===== config.mk =====
export PLATFORM = asap7
export DESIGN_NAME = bp_table_ctrl
export DESIGN_NICKNAME = d
export VERILOG_FILES = /design/src/rtl/bp_pkg.sv /design/src/rtl/bp_table.sv /design/src/rtl/bp_table_ctrl.sv
export SDC_FILE = /design/constraint.sdc
export NUM_CORES = 1
export LEC_CHECK = 0
export BUFFER_PORTS_ARGS = -buffer_cell BUFx2_ASAP7_75t_R
export CORE_UTILIZATION = 55
export CORNER = BC
export CTS_CLUSTER_DIAMETER = 40
export DETAILED_ROUTE_END_ITERATION = 10
export GPL_ROUTABILITY_DRIVEN = 0
export HOLD_SLACK_MARGIN = 3.0
export MAX_ROUTING_LAYER = M5
export PLACE_DENSITY = 0.77
export SLEW_MARGIN = 40
export SYNTH_ARGS = -nofsm -noshare
export SYNTH_HDL_FRONTEND = slang
export SYNTH_SLANG_ARGS = --single-unit
export TNS_END_PERCENT = 10

===== constraint.sdc =====
# times in ps, capacitances in fF
create_clock -name i_clk -period 367 [get_ports i_clk]
set_input_delay 18.35 -clock i_clk [delete_from_list [all_inputs] [get_ports i_clk]]
set_output_delay 18.35 -clock i_clk [all_outputs]
set_load 0.5 [all_outputs]

===== src/rtl/bp_pkg.sv =====
// ---------------------------------------------------------------------------
// bp_pkg
// Shared definitions for the branch-predictor table controller:
//   - bp_state_e : controller state (init walk / normal run)
//   - TAKEN / NOT_TAKEN : 1-bit prediction encodings
//   - pc_to_idx  : PC -> table index extraction (pc[idx_w+1:2])
// ---------------------------------------------------------------------------
package bp_pkg;

   typedef enum logic [0:0] {
      ST_INIT = 1'b0,
      ST_RUN  = 1'b1
   } bp_state_e;

   localparam logic TAKEN     = 1'b1;
   localparam logic NOT_TAKEN = 1'b0;

   // PCs are zero-extended to this width before index extraction so one
   // function serves every PC_W up to 64 bits.
   localparam int unsigned PC_EXT_W = 64;

   // Word-aligned PCs: drop the two byte-offset bits, keep idx_w bits.
   function automatic logic [PC_EXT_W-1:0] pc_to_idx(
      input logic [PC_EXT_W-1:0] pc,
      input int unsigned         idx_w
   );
      logic [PC_EXT_W-1:0] mask;
      mask = (64'd1 << idx_w) - 64'd1;
      return (pc >> 2) & mask;
   endfunction

endpackage


===== src/rtl/bp_table.sv =====
// ---------------------------------------------------------------------------
// bp_table
// 2^IDX_W x 1-bit single-ported predictor storage with synchronous read.
// All sequencing (init walk, arbitration) is owned by the controller.
// Ports:
//   i_clk, i_rst : clock, synchronous active-high reset (read register only)
//   i_addr       : entry index for read or write
//   i_we, i_wdata: write enable and write data
//   i_re         : read enable; o_rdata updates only when asserted
//   o_rdata      : registered read data, holds when i_re is low
// ---------------------------------------------------------------------------
module bp_table
   import bp_pkg::*;
#(
   parameter int IDX_W = 6
) (
   input  logic             i_clk,
   input  logic             i_rst,
   input  logic [IDX_W-1:0] i_addr,
   input  logic             i_we,
   input  logic             i_wdata,
   input  logic             i_re,
   output logic             o_rdata
);

   // Storage is not reset: the controller's init walk defines its contents.
   logic [(1 << IDX_W)-1:0] r_mem;
   logic                    r_rdata;

   // Storage write port.
   always_ff @(posedge i_clk) begin
      if (i_we) begin
         r_mem[i_addr] <= i_wdata;
      end
   end

   // Synchronous read register; holds its value between reads.
   always_ff @(posedge i_clk) begin
      if (i_rst) begin
         r_rdata <= NOT_TAKEN;
      end else if (i_re) begin
         r_rdata <= r_mem[i_addr];
      end
   end

   assign o_rdata = r_rdata;

endmodule


===== src/rtl/bp_table_ctrl.sv =====
// ---------------------------------------------------------------------------
// bp_table_ctrl
// Controller for a direct-mapped table of 1-bit branch predictors. Walks the
// table to INIT_PRED after reset/flush, then arbitrates one access per cycle
// between a fetch-side lookup and a resolve-side update. Updates win by
// default; a lookup blocked by updates for 2 consecutive cycles gets priority.
// Optional feature macro: BP_STATS_EN (adds o_stat_lookups / o_stat_mispred).
// Ports:
//   i_clk, i_rst          : clock, synchronous active-high reset
//   i_en                  : global enable, 0 freezes the controller
//   i_flush               : one-cycle pulse, restarts the init walk
//   i_lookup_valid/_pc    : lookup request; o_lookup_ready = accepted (comb)
//   o_pred_valid/_taken   : prediction, one cycle after an accepted lookup
//   i_upd_valid/_pc       : update request; o_upd_ready = accepted (comb)
//   i_upd_result          : resolved direction written to the entry
//   i_upd_pred            : prediction that was used (statistics only)
//   o_busy                : init walk in progress
//   o_stat_lookups/_mispred : saturating counters (BP_STATS_EN only)
// ---------------------------------------------------------------------------
module bp_table_ctrl
   import bp_pkg::*;
#(
   parameter int   IDX_W     = 6,
   parameter int   PC_W      = 32,
   parameter logic INIT_PRED = TAKEN
) (
   input  logic            i_clk,
   input  logic            i_rst,
   input  logic            i_en,
   input  logic            i_flush,
   input  logic            i_lookup_valid,
   input  logic [PC_W-1:0] i_lookup_pc,
   output logic            o_lookup_ready,
   output logic            o_pred_valid,
   output logic            o_pred_taken,
   input  logic            i_upd_valid,
   input  logic [PC_W-1:0] i_upd_pc,
   input  logic            i_upd_result,
   input  logic            i_upd_pred,
   output logic            o_upd_ready,
   output logic            o_busy
`ifdef BP_STATS_EN
   ,
   output logic [31:0]     o_stat_lookups,
   output logic [31:0]     o_stat_mispred
`endif
);

   bp_state_e          r_state;
   bp_state_e          w_state_nxt;
   logic [IDX_W-1:0]   r_walk_cnt;
   logic               r_starve;
   logic               r_blk_seen;   // one blocked cycle already seen
   logic               r_pred_valid;

   logic               w_busy;
   logic               w_acc;
   logic               w_walk_en;
   logic               w_walk_last;
   logic               w_lookup_ready;
   logic               w_upd_ready;
   logic               w_lk_acc;
   logic               w_up_acc;

   logic [63:0]        w_lk_idx_full;
   logic [63:0]        w_up_idx_full;
   logic [IDX_W-1:0]   w_lk_idx;
   logic [IDX_W-1:0]   w_up_idx;
   logic [IDX_W-1:0]   w_tbl_addr;
   logic               w_tbl_we;
   logic               w_tbl_wdata;
   logic               w_tbl_rdata;
   logic               w_unused_idx_bits;

   assign w_lk_idx_full = pc_to_idx(64'(i_lookup_pc), IDX_W);
   assign w_up_idx_full = pc_to_idx(64'(i_upd_pc), IDX_W);
   assign w_lk_idx      = w_lk_idx_full[IDX_W-1:0];
   assign w_up_idx      = w_up_idx_full[IDX_W-1:0];
   assign w_unused_idx_bits = ^{w_lk_idx_full[63:IDX_W], w_up_idx_full[63:IDX_W]};

   assign w_walk_last = (r_walk_cnt == {IDX_W{1'b1}});

   // FSM state register.
   always_ff @(posedge i_clk) begin
      if (i_rst) begin
         r_state <= ST_INIT;
      end else begin
         r_state <= w_state_nxt;
      end
   end

   // FSM next-state logic; flush from any state restarts the walk.
   always_comb begin
      w_state_nxt = r_state;
      case (r_state)
         ST_INIT: begin
            if (i_flush) begin
               w_state_nxt = ST_INIT;
            end else if (w_walk_en && w_walk_last) begin
               w_state_nxt = ST_RUN;
            end else begin
               w_state_nxt = ST_INIT;
            end
         end
         ST_RUN: begin
            if (i_flush) begin
               w_state_nxt = ST_INIT;
            end else begin
               w_state_nxt = ST_RUN;
            end
         end
         default: w_state_nxt = ST_INIT;
      endcase
   end

   // FSM outputs: walk step enable, access permission, busy flag.
   always_comb begin
      w_busy    = 1'b1;
      w_acc     = 1'b0;
      w_walk_en = 1'b0;
      case (r_state)
         ST_INIT: begin
            w_busy    = 1'b1;
            w_acc     = 1'b0;
            w_walk_en = i_en & ~i_flush;
         end
         ST_RUN: begin
            w_busy    = 1'b0;
            w_acc     = i_en & ~i_flush;
            w_walk_en = 1'b0;
         end
         default: begin
            w_busy    = 1'b1;
            w_acc     = 1'b0;
            w_walk_en = 1'b0;
         end
      endcase
   end

   // Arbitration: updates win unless the lookup side is starving.
   assign w_upd_ready    = w_acc & ~(i_lookup_valid & r_starve);
   assign w_lookup_ready = w_acc & ~(i_upd_valid & ~r_starve);
   assign w_lk_acc       = i_lookup_valid & w_lookup_ready;
   assign w_up_acc       = i_upd_valid & w_upd_ready;

   // Init walk counter; wraps to 0 after the last entry.
   always_ff @(posedge i_clk) begin
      if (i_rst || i_flush) begin
         r_walk_cnt <= {IDX_W{1'b0}};
      end else if (w_walk_en) begin
         r_walk_cnt <= r_walk_cnt + {{(IDX_W-1){1'b0}}, 1'b1};
      end
   end

   // Starvation tracking. Only cycles where the table was usable but an
   // update took it count as blocked; disabled or init cycles hold state.
   always_ff @(posedge i_clk) begin
      if (i_rst || i_flush) begin
         r_starve   <= 1'b0;
         r_blk_seen <= 1'b0;
      end else if (w_lk_acc) begin
         r_starve   <= 1'b0;
         r_blk_seen <= 1'b0;
      end else if (w_acc && i_lookup_valid) begin
         if (r_blk_seen) begin
            r_starve <= 1'b1;
         end
         r_blk_seen <= 1'b1;
      end else if (i_en && !i_lookup_valid) begin
         r_blk_seen <= 1'b0;
      end
   end

   // Single table port: walk write, update write, or lookup read.
   always_comb begin
      w_tbl_addr  = w_lk_idx;
      w_tbl_we    = 1'b0;
      w_tbl_wdata = NOT_TAKEN;
      if (w_busy) begin
         w_tbl_addr  = r_walk_cnt;
         w_tbl_we    = w_walk_en;
         w_tbl_wdata = INIT_PRED;
      end else if (w_up_acc) begin
         w_tbl_addr  = w_up_idx;
         w_tbl_we    = 1'b1;
         w_tbl_wdata = i_upd_result;
      end else begin
         w_tbl_addr  = w_lk_idx;
         w_tbl_we    = 1'b0;
         w_tbl_wdata = NOT_TAKEN;
      end
   end

   bp_table #(
      .IDX_W (IDX_W)
   ) u_table (
      .i_clk   (i_clk),
      .i_rst   (i_rst),
      .i_addr  (w_tbl_addr),
      .i_we    (w_tbl_we),
      .i_wdata (w_tbl_wdata),
      .i_re    (w_lk_acc),
      .o_rdata (w_tbl_rdata)
   );

   // Prediction valid pulses the cycle after each accepted lookup.
   always_ff @(posedge i_clk) begin
      if (i_rst) begin
         r_pred_valid <= 1'b0;
      end else begin
         r_pred_valid <= w_lk_acc;
      end
   end

   assign o_pred_valid   = r_pred_valid;
   assign o_pred_taken   = w_tbl_rdata;
   assign o_lookup_ready = w_lookup_ready;
   assign o_upd_ready    = w_upd_ready;
   assign o_busy         = w_busy;

`ifdef BP_STATS_EN
   logic [31:0] r_stat_lookups;
   logic [31:0] r_stat_mispred;

   // Saturating statistics counters, cleared by reset and flush.
   always_ff @(posedge i_clk) begin
      if (i_rst || i_flush) begin
         r_stat_lookups <= 32'd0;
         r_stat_mispred <= 32'd0;
      end else begin
         if (w_lk_acc && (r_stat_lookups != 32'hFFFF_FFFF)) begin
            r_stat_lookups <= r_stat_lookups + 32'd1;
         end
         if (w_up_acc && (i_upd_pred != i_upd_result) &&
             (r_stat_mispred != 32'hFFFF_FFFF)) begin
            r_stat_mispred <= r_stat_mispred + 32'd1;
         end
      end
   end

   assign o_stat_lookups = r_stat_lookups;
   assign o_stat_mispred = r_stat_mispred;
`else
   logic w_unused_upd_pred;
   assign w_unused_upd_pred = i_upd_pred;
`endif

endmodule


# After elaboration in Yosys (flattened, before gate mapping)
# Cells that the tools add are included.
[op_classes] n_eq_ne=1 addsub=1 mux=20 order_cmp=2 bitwise_logic=12 n_reduce_logical=9
[op_table] cell="bitwise mux 64 bit" n=1
[op_table] cell="two-way mux 6 bit" n=2
[op_table] cell="two-way mux 1 bit" n=11
[op_table] cell="one-hot mux 1 bit (2 select lines)" n=4
[op_table] cell="AND 1 bit" n=7
[op_table] cell="less-than comparator 6 x 7 -> 1 bit (second input constant)" n=1
[op_table] cell="adder 6 x 1 -> 6 bit (second input constant)" n=1
[op_table] cell="binary-select mux 1 bit (select 6 bit)" n=1
[op_table] cell="demux 1 bit (select 6 bit)" n=1
[op_table] cell="== test 6 bit (second input constant)" n=1
[op_table] cell=">= comparator 6 x 1 -> 1 bit (second input constant)" n=1
[op_table] cell="NOT 1 bit" n=5
[op_table] cell="logical AND 1 bit" n=4
[op_table] cell="AND reduction 2 bit" n=1
[op_table] cell="nonzero test 2 bit" n=1
[op_table] cell="OR reduction 2 bit" n=1
[op_table] cell="logical NOT 1 bit" n=1
[op_table] cell="logical OR 1 bit" n=1
[word_totals] word_cells=52 output_inout_bits=5 ff_bits=75 inputBits=72

# Logic depth before layout (Yosys ltp)
# Gate-level depths: netlist of run 1.
[depth] depth_word=12 ltp_mapped=12 ltp_nobuf=9

# By module
# From an unflattened synthesis of run 1, not the netlist that was laid out.
[unflattened] cells_unflattened=501 area_unflattened_um2=60.551
[modules_own_cells] module="bp_table" area_each_um2=50.461 seq_area_each_um2=18.954 n_inst=1 cells_each=418
[modules_own_cells] module="bp_table_ctrl" area_each_um2=10.089 seq_area_each_um2=2.916 n_inst=1 cells_each=83

# Worst setup path before layout of run 1
# Ideal clock, no wire load.
[synth_timing] path_kind="register to register" startpoint="register r_state" endpoint="register u_table.r_mem[13]" setup_ps=15.2 arrival_time_ps=255.3 t_required_ps=351.8 period_less_slack_ps=270.5 path_buffers=3 setup_slack_ps=96.5 stages_incl_launch_ff=11 path_cell_list="DFFHQNx1 > BUFx4f > NAND2x2 > OA31x2 > NAND2x2 > BUFx3 > AO21x1 > BUFx3 > OR3x1 > OA21x2 > NOR2x1"
[synth_via] elab_chain_len=11 elab_cells_between_ends=18 cone_classes="2 x order compare; 12 x mux; 3 x bitwise; 1 x reduce/logical"
[synth_lines] item="start, declared" line_no="bp_table_ctrl.sv:49" source="bp_state_e r_state;"
[synth_lines] item="start signal, assigned" line_no="bp_table_ctrl.sv:88" source="r_state <= w_state_nxt;"
[synth_lines] item="NOT 1 bit"
[synth_lines] item="one-hot mux 1 bit (2 select lines)" line_no="bp_table_ctrl.sv:121" source="case (r_state)"
[synth_lines] item="AND 1 bit" line_no="bp_table_ctrl.sv:141" source="assign w_upd_ready = w_acc & ~(i_lookup_valid & r_starve);"
[synth_lines] item="AND 1 bit" line_no="bp_table_ctrl.sv:144" source="assign w_up_acc = i_upd_valid & w_upd_ready;"
[synth_lines] item="two-way mux 6 bit" line_no="bp_table_ctrl.sv:183" source="end else if (w_up_acc) begin"
[synth_lines] item="two-way mux 6 bit" line_no="bp_table_ctrl.sv:179" source="if (w_busy) begin"
[synth_lines] item="less-than comparator 6 x 7 -> 1 bit (implied by the code) / >= comparator 6 x 1 -> 1 bit (equally long branches)" line_no="bp_table.sv:33" source="r_mem[i_addr] <= i_wdata;"
[synth_lines] item="logical AND 1 bit (implied by the code)" line_no="bp_table.sv:33"
[synth_lines] item="two-way mux 1 bit (implied by the code)" line_no="bp_table.sv:33"
[synth_lines] item="demux 1 bit (select 6 bit)" line_no="bp_table.sv:33"
[synth_lines] item="bitwise mux 64 bit" line_no="bp_table.sv:33"
[synth_lines] item="end signal, assigned by index" line_no="bp_table.sv:33"
[synth_lines] item="end, declared" line_no="bp_table.sv:27" source="logic [(1 << IDX_W)-1:0] r_mem;"
# Parallel ways exist; a longest one is shown, timed or not.
# A chain may end at the register's enable or synchronous reset.

# Final worst setup path of run 1
[layout_timing] startpoint="register r_state" endpoint="register u_table.r_mem[9]"
# Same word-level chain as after synthesis.

==> results_dict.tcl, run 1 <==
set metrics [dict create \
    outcome "finished clean" \
    drt_iter0_markers 113 \
    ys_types 33 \
    htree_num_levels 3 \
    drt-total-wl_um 1500 \
    ys_ff_latch 75 \
    r2r-start "r_state" \
    cts_buffers 9 \
    crit_path_end "u_table.r_mem[9]" \
    final-hold-violation-count 0 \
    cts_num_sinks 75 \
    max_stage_delay_ps 52 \
    ys_async_sr_fraction_pct 0 \
    yosysTopAreaCellShare_pct 33.5 \
    place_hpwl_um 950 \
    clk_pin_slew_worst_paths_ps 18 \
    synthTopCellsByArea "DFFHQNx1 34%, AND3x1 13%, OA21x2 12%" \
    r2r_slack_ps 28 \
    slowest_stage "DFFHQNx1" \
    ys_seq_area_share_pct 33.5 \
    pre_cts_ws_ps 29.7 \
    numPortBuffers 23 \
    die_w_um 12.9 \
    critical_path_class "reg -> reg" \
    wl_per_cell_um 2.43 \
    synth_compound_area_share_pct 27.3 \
    cts_resized 0 \
    p_per_area_mw_per_mm2 7910 \
    syn_area_um2 65.3 \
    finalCriticalPeriod_ps 339 \
    syn_inst 516 \
    yosys.area_share.simple_pct 33.7 \
    vias_per_cell 8.00 \
    first_pass_iters 4 \
    synth_comb_area_leader "simple AND/OR/NAND/NOR gates" \
    fin_nets 602 \
    irDropWorstVdd_uv 5920 \
    antennaDiodeCount 0 \
    grt_first_pass_wirelength_um 2300 \
    grt_max_degree 65 \
    grtUsageTotal_pct 14.6 \
    crit_chain "BUFx3 > OR2x2 > OA31x2 > NAND2x2 > AO21x1 > OR3x1 > OA21x2 > NOR2x1" \
    vias 4917 \
    path_delay_family "simple AND/OR/NAND/NOR gates" \
    setup_violations 0 \
    path_max_fanout 28 \
    hp-start "i_upd_valid" \
    synthesis.nets 588 \
    clock_path_buffers 2 \
    worst-path-buf-inv 1 \
    worst_pin_slew_ps 147 \
    r2r_cells 8 \
    synth_xor_area_share_pct 0 \
    r2r-end "u_table.r_mem[9]" \
    grt_pass1_vias 4486 \
    fin_tns_setup_ps 0 \
    crit_path_start_kind "flip-flop" \
    cts_tree "done" \
    slew_headroom_pct 53.9 \
    ant_nets 0 \
    cp.required_ps 407 \
    cap_viol_max_count 0 \
    cts_setup_buffers 0 \
    design.die.area_um2 166 \
    synth_ff_type "DFFHQNx1" \
    clkLatencyLatePin_ps 48 \
    avgSynthCellArea_um2 0.126 \
    start_util_pct 55.7 \
    grt_setup_unrepaired "false" \
    die_h_um 12.9 \
    drive_above_1_share_pct 35.0 \
    core_um2 117 \
    rows 40 \
    cellLeakagePower_nw 45.5 \
    ys_warn_count 1 \
    finalMaxSlewViolations 0 \
    route.detailed.drc 0 \
    synth_adder_area_share_pct 0 \
    num_io_pins 77 \
    gr-total-overflow 0 \
    worstSetupEndpointType "flip-flop" \
    area_growth_pct 5.76 \
    skew_ps 3.33 \
    fmax_mhz 2950 \
    hp-class "in -> reg" \
    worst-path-stages 8 \
    fin_ws_ps 27.6 \
    cp-startpoint "r_state" \
    finalCritPeriodShare_pct 92.5 \
    clockRootBuffer "BUFx4" \
    yosys.area.top_type "DFFHQNx1" \
    arrival_ps 379 \
]
-- per-stage QoR --
stage	instances	hold slack, ps	total power, mW	utilization (%)	cell area, um^2
after floorplan	516	14.7	0.335	-	65.3
after global placement	593	33.3	0.342	57.0	66.9
after detailed placement	593	33.4	0.342	57.0	66.9
after CTS	614	3.56	0.545	58.8	68.9
after global routing	615	3.89	0.556	58.9	69.0
final	615	5.79	0.546	58.9	69.0
-- worst min-delay path, delay by kind of cell --
family | cells | cell delay [ps]
compound gates | 1 | 16
simple gates | 1 | 18
buf+inv | 1 | 14
-- logic make-up (layout without fill, tap and decap cells) --
logic type	Yosys count	count (layout)
flops	75	75
compound gates	152	152
simple gates	245	245
buf+inv	44	63
-- layer usage --
metal	vias up	wire (um)	GRT usage (%)
M3	343	733	21.9
M6	0	0	-
M7	-	0	-
M5	0	38	3.30
M1	1888	-	-
M2	2646	560	27.1
M4	40	163	2.24
-- synthesized netlist by cell type (2+ instances only) --
| library cell | instances |
|---|---|
| BUFx3 | 5 |
| AOI221x1 | 3 |
| OA31x2 | 4 |
| OA21x2 | 77 |
| OAI21x1 | 4 |
| AO221x1 | 17 |
| NOR3x1 | 3 |
| OA33x2 | 2 |
| AOI21x1 | 5 |
| OR2x2 | 5 |
| BUFx6f | 5 |
| AND3x1 | 96 |
| AND2x2 | 22 |
| NAND2x2 | 3 |
| NAND2x1 | 20 |
| INVx3 | 2 |
| OR3x1 | 17 |
| OA211x2 | 16 |
| INVx1 | 9 |
| NOR2x1 | 74 |
| BUFx2 | 19 |
| AOI211x1 | 5 |
| AO21x1 | 16 |
| BUFx4f | 4 |
| DFFHQNx1 | 75 |
-- worst min path at each step --
| stage | to | slack [ps] | depth (start not counted) |
|---|---|---|---|
| after floorplan | r_state | 15 | 1 |
| after global placement | r_state | 33 | 2 |
| after detailed placement | r_state | 33 | 2 |
| after CTS | o_pred_valid | 4 | 4 |
| after global routing | r_starve | 4 | 3 |
| final | r_starve | 6 | 3 |
-- registers in the layout (all words and copies together), names as in the netlist --
register and cells:
u_table.r_mem 64, o_pred_valid 1, r_walk_cnt 6, r_state 1, u_table.o_rdata 1, r_starve 1
r_blk_seen 1
-- power breakdown --
part | switching, mW | leakage (nW) | internal [mW]
combinational | 0.0142 | 34.5 | 0.00930
clock | 0.115 | 1.32 | 0.101
sequential | 0.000722 | 9.74 | 0.307
-- cell usage in the layout (no fill, tap or decap), drive strengths merged --
| cell type | Yosys | layout |
|---|---|---|
| AND3 | 98 | 98 |
| OA21 | 77 | 77 |
| DFFHQN | 75 | 75 |
| NOR2 | 74 | 74 |
| BUF | 33 | 49 |
| NAND2 | 23 | 23 |
| AND2 | 22 | 22 |
| AO221 | 18 | 18 |
| OR3 | 17 | 17 |
| AO21 | 16 | 16 |
| OA211 | 16 | 16 |
| INV | 11 | 14 |
| AOI21 | 5 | 5 |
| OR2 | 5 | 5 |
| AOI211 | 5 | 5 |
| OAI21 | 4 | 4 |
| OA31 | 4 | 4 |
| NOR3 | 3 | 3 |
| AOI221 | 3 | 3 |
| OA33 | 2 | 2 |
| AO31 | 1 | 1 |
| OR4 | 1 | 1 |
| AO32 | 1 | 1 |
| AND4 | 1 | 1 |
| AND5 | 1 | 1 |
-- final cells by class --
type	instances	area, um^2
well taps	80	2.33
multi-input cells	397	39.8
clock inverters	3	0.219
fillers	630	48.2
flip-flops and latches	75	21.9
repair buffers	36	2.73
inverters	11	0.539
clock buffers	13	1.50
-- what timing repair did --
| action | CTS | global route |
|---|---|---|
| endpoints found under the hold margin | 4 | 1 |
| hold buffers | 5 | 1 |
| endpoints found under the setup margin | 0 | 0 |
(Power assumes the default switching activity.)
==> inputs of run 2 (changes only) <==
--- a/config.mk
+++ b/config.mk
@@ -5,6 +5,7 @@
 export SDC_FILE = /design/constraint.sdc
 export NUM_CORES = 1
 export LEC_CHECK = 0
+export ABC_AREA = 1
 export BUFFER_PORTS_ARGS = -buffer_cell BUFx2_ASAP7_75t_R
 export CORE_UTILIZATION = 55
 export CORNER = BC
@@ -13,7 +14,8 @@
 export GPL_ROUTABILITY_DRIVEN = 0
 export HOLD_SLACK_MARGIN = 3.0
 export MAX_ROUTING_LAYER = M5
-export PLACE_DENSITY = 0.77
+export PLACE_DENSITY = 0.76
+export SETUP_SLACK_MARGIN = 2.0
 export SLEW_MARGIN = 40
 export SYNTH_ARGS = -nofsm -noshare
 export SYNTH_HDL_FRONTEND = slang
==> results_dict.tcl, run 2 <==
set metrics [dict create \
    num_io_pins 77 \
    synth_ff_type "DFFHQNx1" \
    ys_seq_area_share_pct 31.0 \
    finalMaxSlewViolations 0 \
    ys_warn_count 1 \
    critical_path_class "reg -> reg" \
    final_cell_mix "112 x NAND2x1, 98 x OAI21x1, 75 x AO21x1, 75 x DFFHQNx1" \
    top_register "u_table.r_mem" \
    yosys.area.top_type "DFFHQNx1" \
    clk_pin_slew_worst_paths_ps 17 \
    htree_num_levels 3 \
    crit_path_start_kind "flip-flop" \
    dp.cells 639 \
    fmax_mhz 3070 \
    grt_max_degree 22 \
    outcome "finished clean" \
    start_util_pct 56.5 \
    route.detailed.drc 0 \
    cts_num_sinks 75 \
    numPortBuffers 23 \
    mostFrequentLayoutCell "NAND2x1" \
    finalCritPeriodShare_pct 88.9 \
    worst_pin_slew_ps 134 \
    skew_ps 3.64 \
    fin_nets 649 \
    place_area_um2 71.8 \
    arrival_ps 372 \
    largest_reg_flops 64 \
    grt_first_pass_wirelength_um 2100 \
    m3WireLength_um 627 \
    synthesis.nets 631 \
    cts_buffers 9 \
    finalNonFillerCells 664 \
    die_h_um 13.3 \
    syn_inst 559 \
    final-hold-violation-count 0 \
    r2r_slack_ps 41 \
    antennaDiodeCount 0 \
    p_per_area_mw_per_mm2 7790 \
    ys_async_sr_fraction_pct 0 \
    clockRootBuffer "BUFx4" \
    area_growth_pct 5.49 \
    first_pass_iters 3 \
    irDropWorstVdd_uv 4990 \
    gr-total-overflow 0 \
    grt_setup_unrepaired "false" \
    finalCriticalPeriod_ps 326 \
    finalInstanceArea_um2 74.5 \
    m4_wirelength_um 76 \
    wl_per_cell_um 1.87 \
    top_regs "u_table.r_mem (64), r_walk_cnt (6)" \
    ys_types 29 \
    drive_above_1_share_pct 20.8 \
    synthTopCellsByArea "DFFHQNx1 31%, OAI21x1 16%, NAND2x1 14%" \
    total_power_mw 0.580 \
    vias 4592 \
    ant_nets 0 \
    wl_m2_um 516 \
    syn_area_um2 70.6 \
    netlist_top_cells_count "112 x NAND2x1, 98 x OAI21x1, 75 x AO21x1, 75 x DFFHQNx1, 31 x INVx1" \
    cellLeakagePower_nw 52.0 \
    fin_tns_setup_ps 0 \
    cts_setup_buffers 0 \
    vias_per_cell 6.92 \
    hp-class "in -> reg" \
    avgSynthCellArea_um2 0.126 \
    worstSetupEndpointType "flip-flop" \
    clkLatencyLatePin_ps 49 \
    drt-total-wl_um 1240 \
    cts_tree "done" \
    cap_viol_max_count 0 \
    die_w_um 13.3 \
    setup_violations 0 \
    path_max_fanout 15 \
    grtUsageTotal_pct 11.8 \
    ys_ff_latch 75 \
    drt_iter0_markers 55 \
    slew_headroom_pct 58.1 \
    grt_pass1_vias 4469 \
    rows 41 \
    clock_path_buffers 2 \
    design.die.area_um2 178 \
    cp.required_ps 413 \
    core_um2 125 \
    yosysTopAreaCellShare_pct 31.0 \
    synth_most_common_cell "NAND2x1" \
    place_hpwl_um 852 \
]
## run 2: worst max-delay path, cell delays in order (launching register included)
cell and delay [ps]:
DFFHQNx1 65, NOR3x2 30, NAND3x2 28, AOI21x1 12
AOI21x1 43, AO21x2 30, NOR2x1 47, NAND2x1 31
NOR2x1 10, AO21x1 19
## run 2: logic make-up (layout without fill, tap and decap cells)
kind of cell,count (synthesis),after routing,synth area share [%]
DFF,75,75,31.0
and+or+nand+nor,207,207,30.5
buffers and inverters,77,100,8.55
AOI/OAI and AO/OA,200,200,30.0
## run 2: power breakdown
| part | internal [mW] | switching, mW | leakage, nW |
|---|---|---|---|
| clock | 0.115 | 0.114 | 1.49 |
| combinational | 0.0155 | 0.0224 | 40.6 |
| sequential | 0.311 | 0.00228 | 9.87 |
| total | 0.442 | 0.138 | 52.0 |
## run 2: path summary, 6_finish.rpt
kind	startpoint	endpoint	cells past startpoint
worst max-delay path	r_state	u_table.r_mem[3]	9
worst min-delay path	i_rst	r_walk_cnt[5]	4
worst max register to register	r_state	u_table.r_mem[3]	9
worst min register to register	r_walk_cnt[4]	r_walk_cnt[4]	1
## run 2: stage by stage
stage	hold slack [ps]	utilization (%)	worst slack (ps)
after global routing	9.66	59.6	29.0
after detailed placement	37.0	57.5	40.6
final	10.9	59.6	40.9
after floorplan	18.4	-	115
after global placement	36.5	57.5	45.0
after CTS	3.44	59.3	42.3
## run 2: area by class of cell
cell class                      instances  area (um^2)
Fill cell                             658         50.5
Multi-Input combinational cell        407         42.7
Sequential cell                        75         21.9
Timing Repair Buffer                   44         3.70
Tap cell                               82         2.39
Inverter                               40         1.95
Clock buffer                           14         1.69
Clock inverter                          2        0.175
## run 2: layer usage
layer / part of all wire [%] / track usage, % / vias to the layer above
M1: - / - / 1888
M2: 42 / 20.8 / 2523
M3: 51 / 18.7 / 158
M4: 6.1 / 2.71 / 23
M5: 1.5 / 1.86 / 0
M6: 0 / - / 0
M7: 0 / - / -
## run 2: timing repair
item | in CTS | in global routing
hold buffers | 6 | 1
resized for setup | 0 | 0
endpoints found under the hold margin | 9 | 1
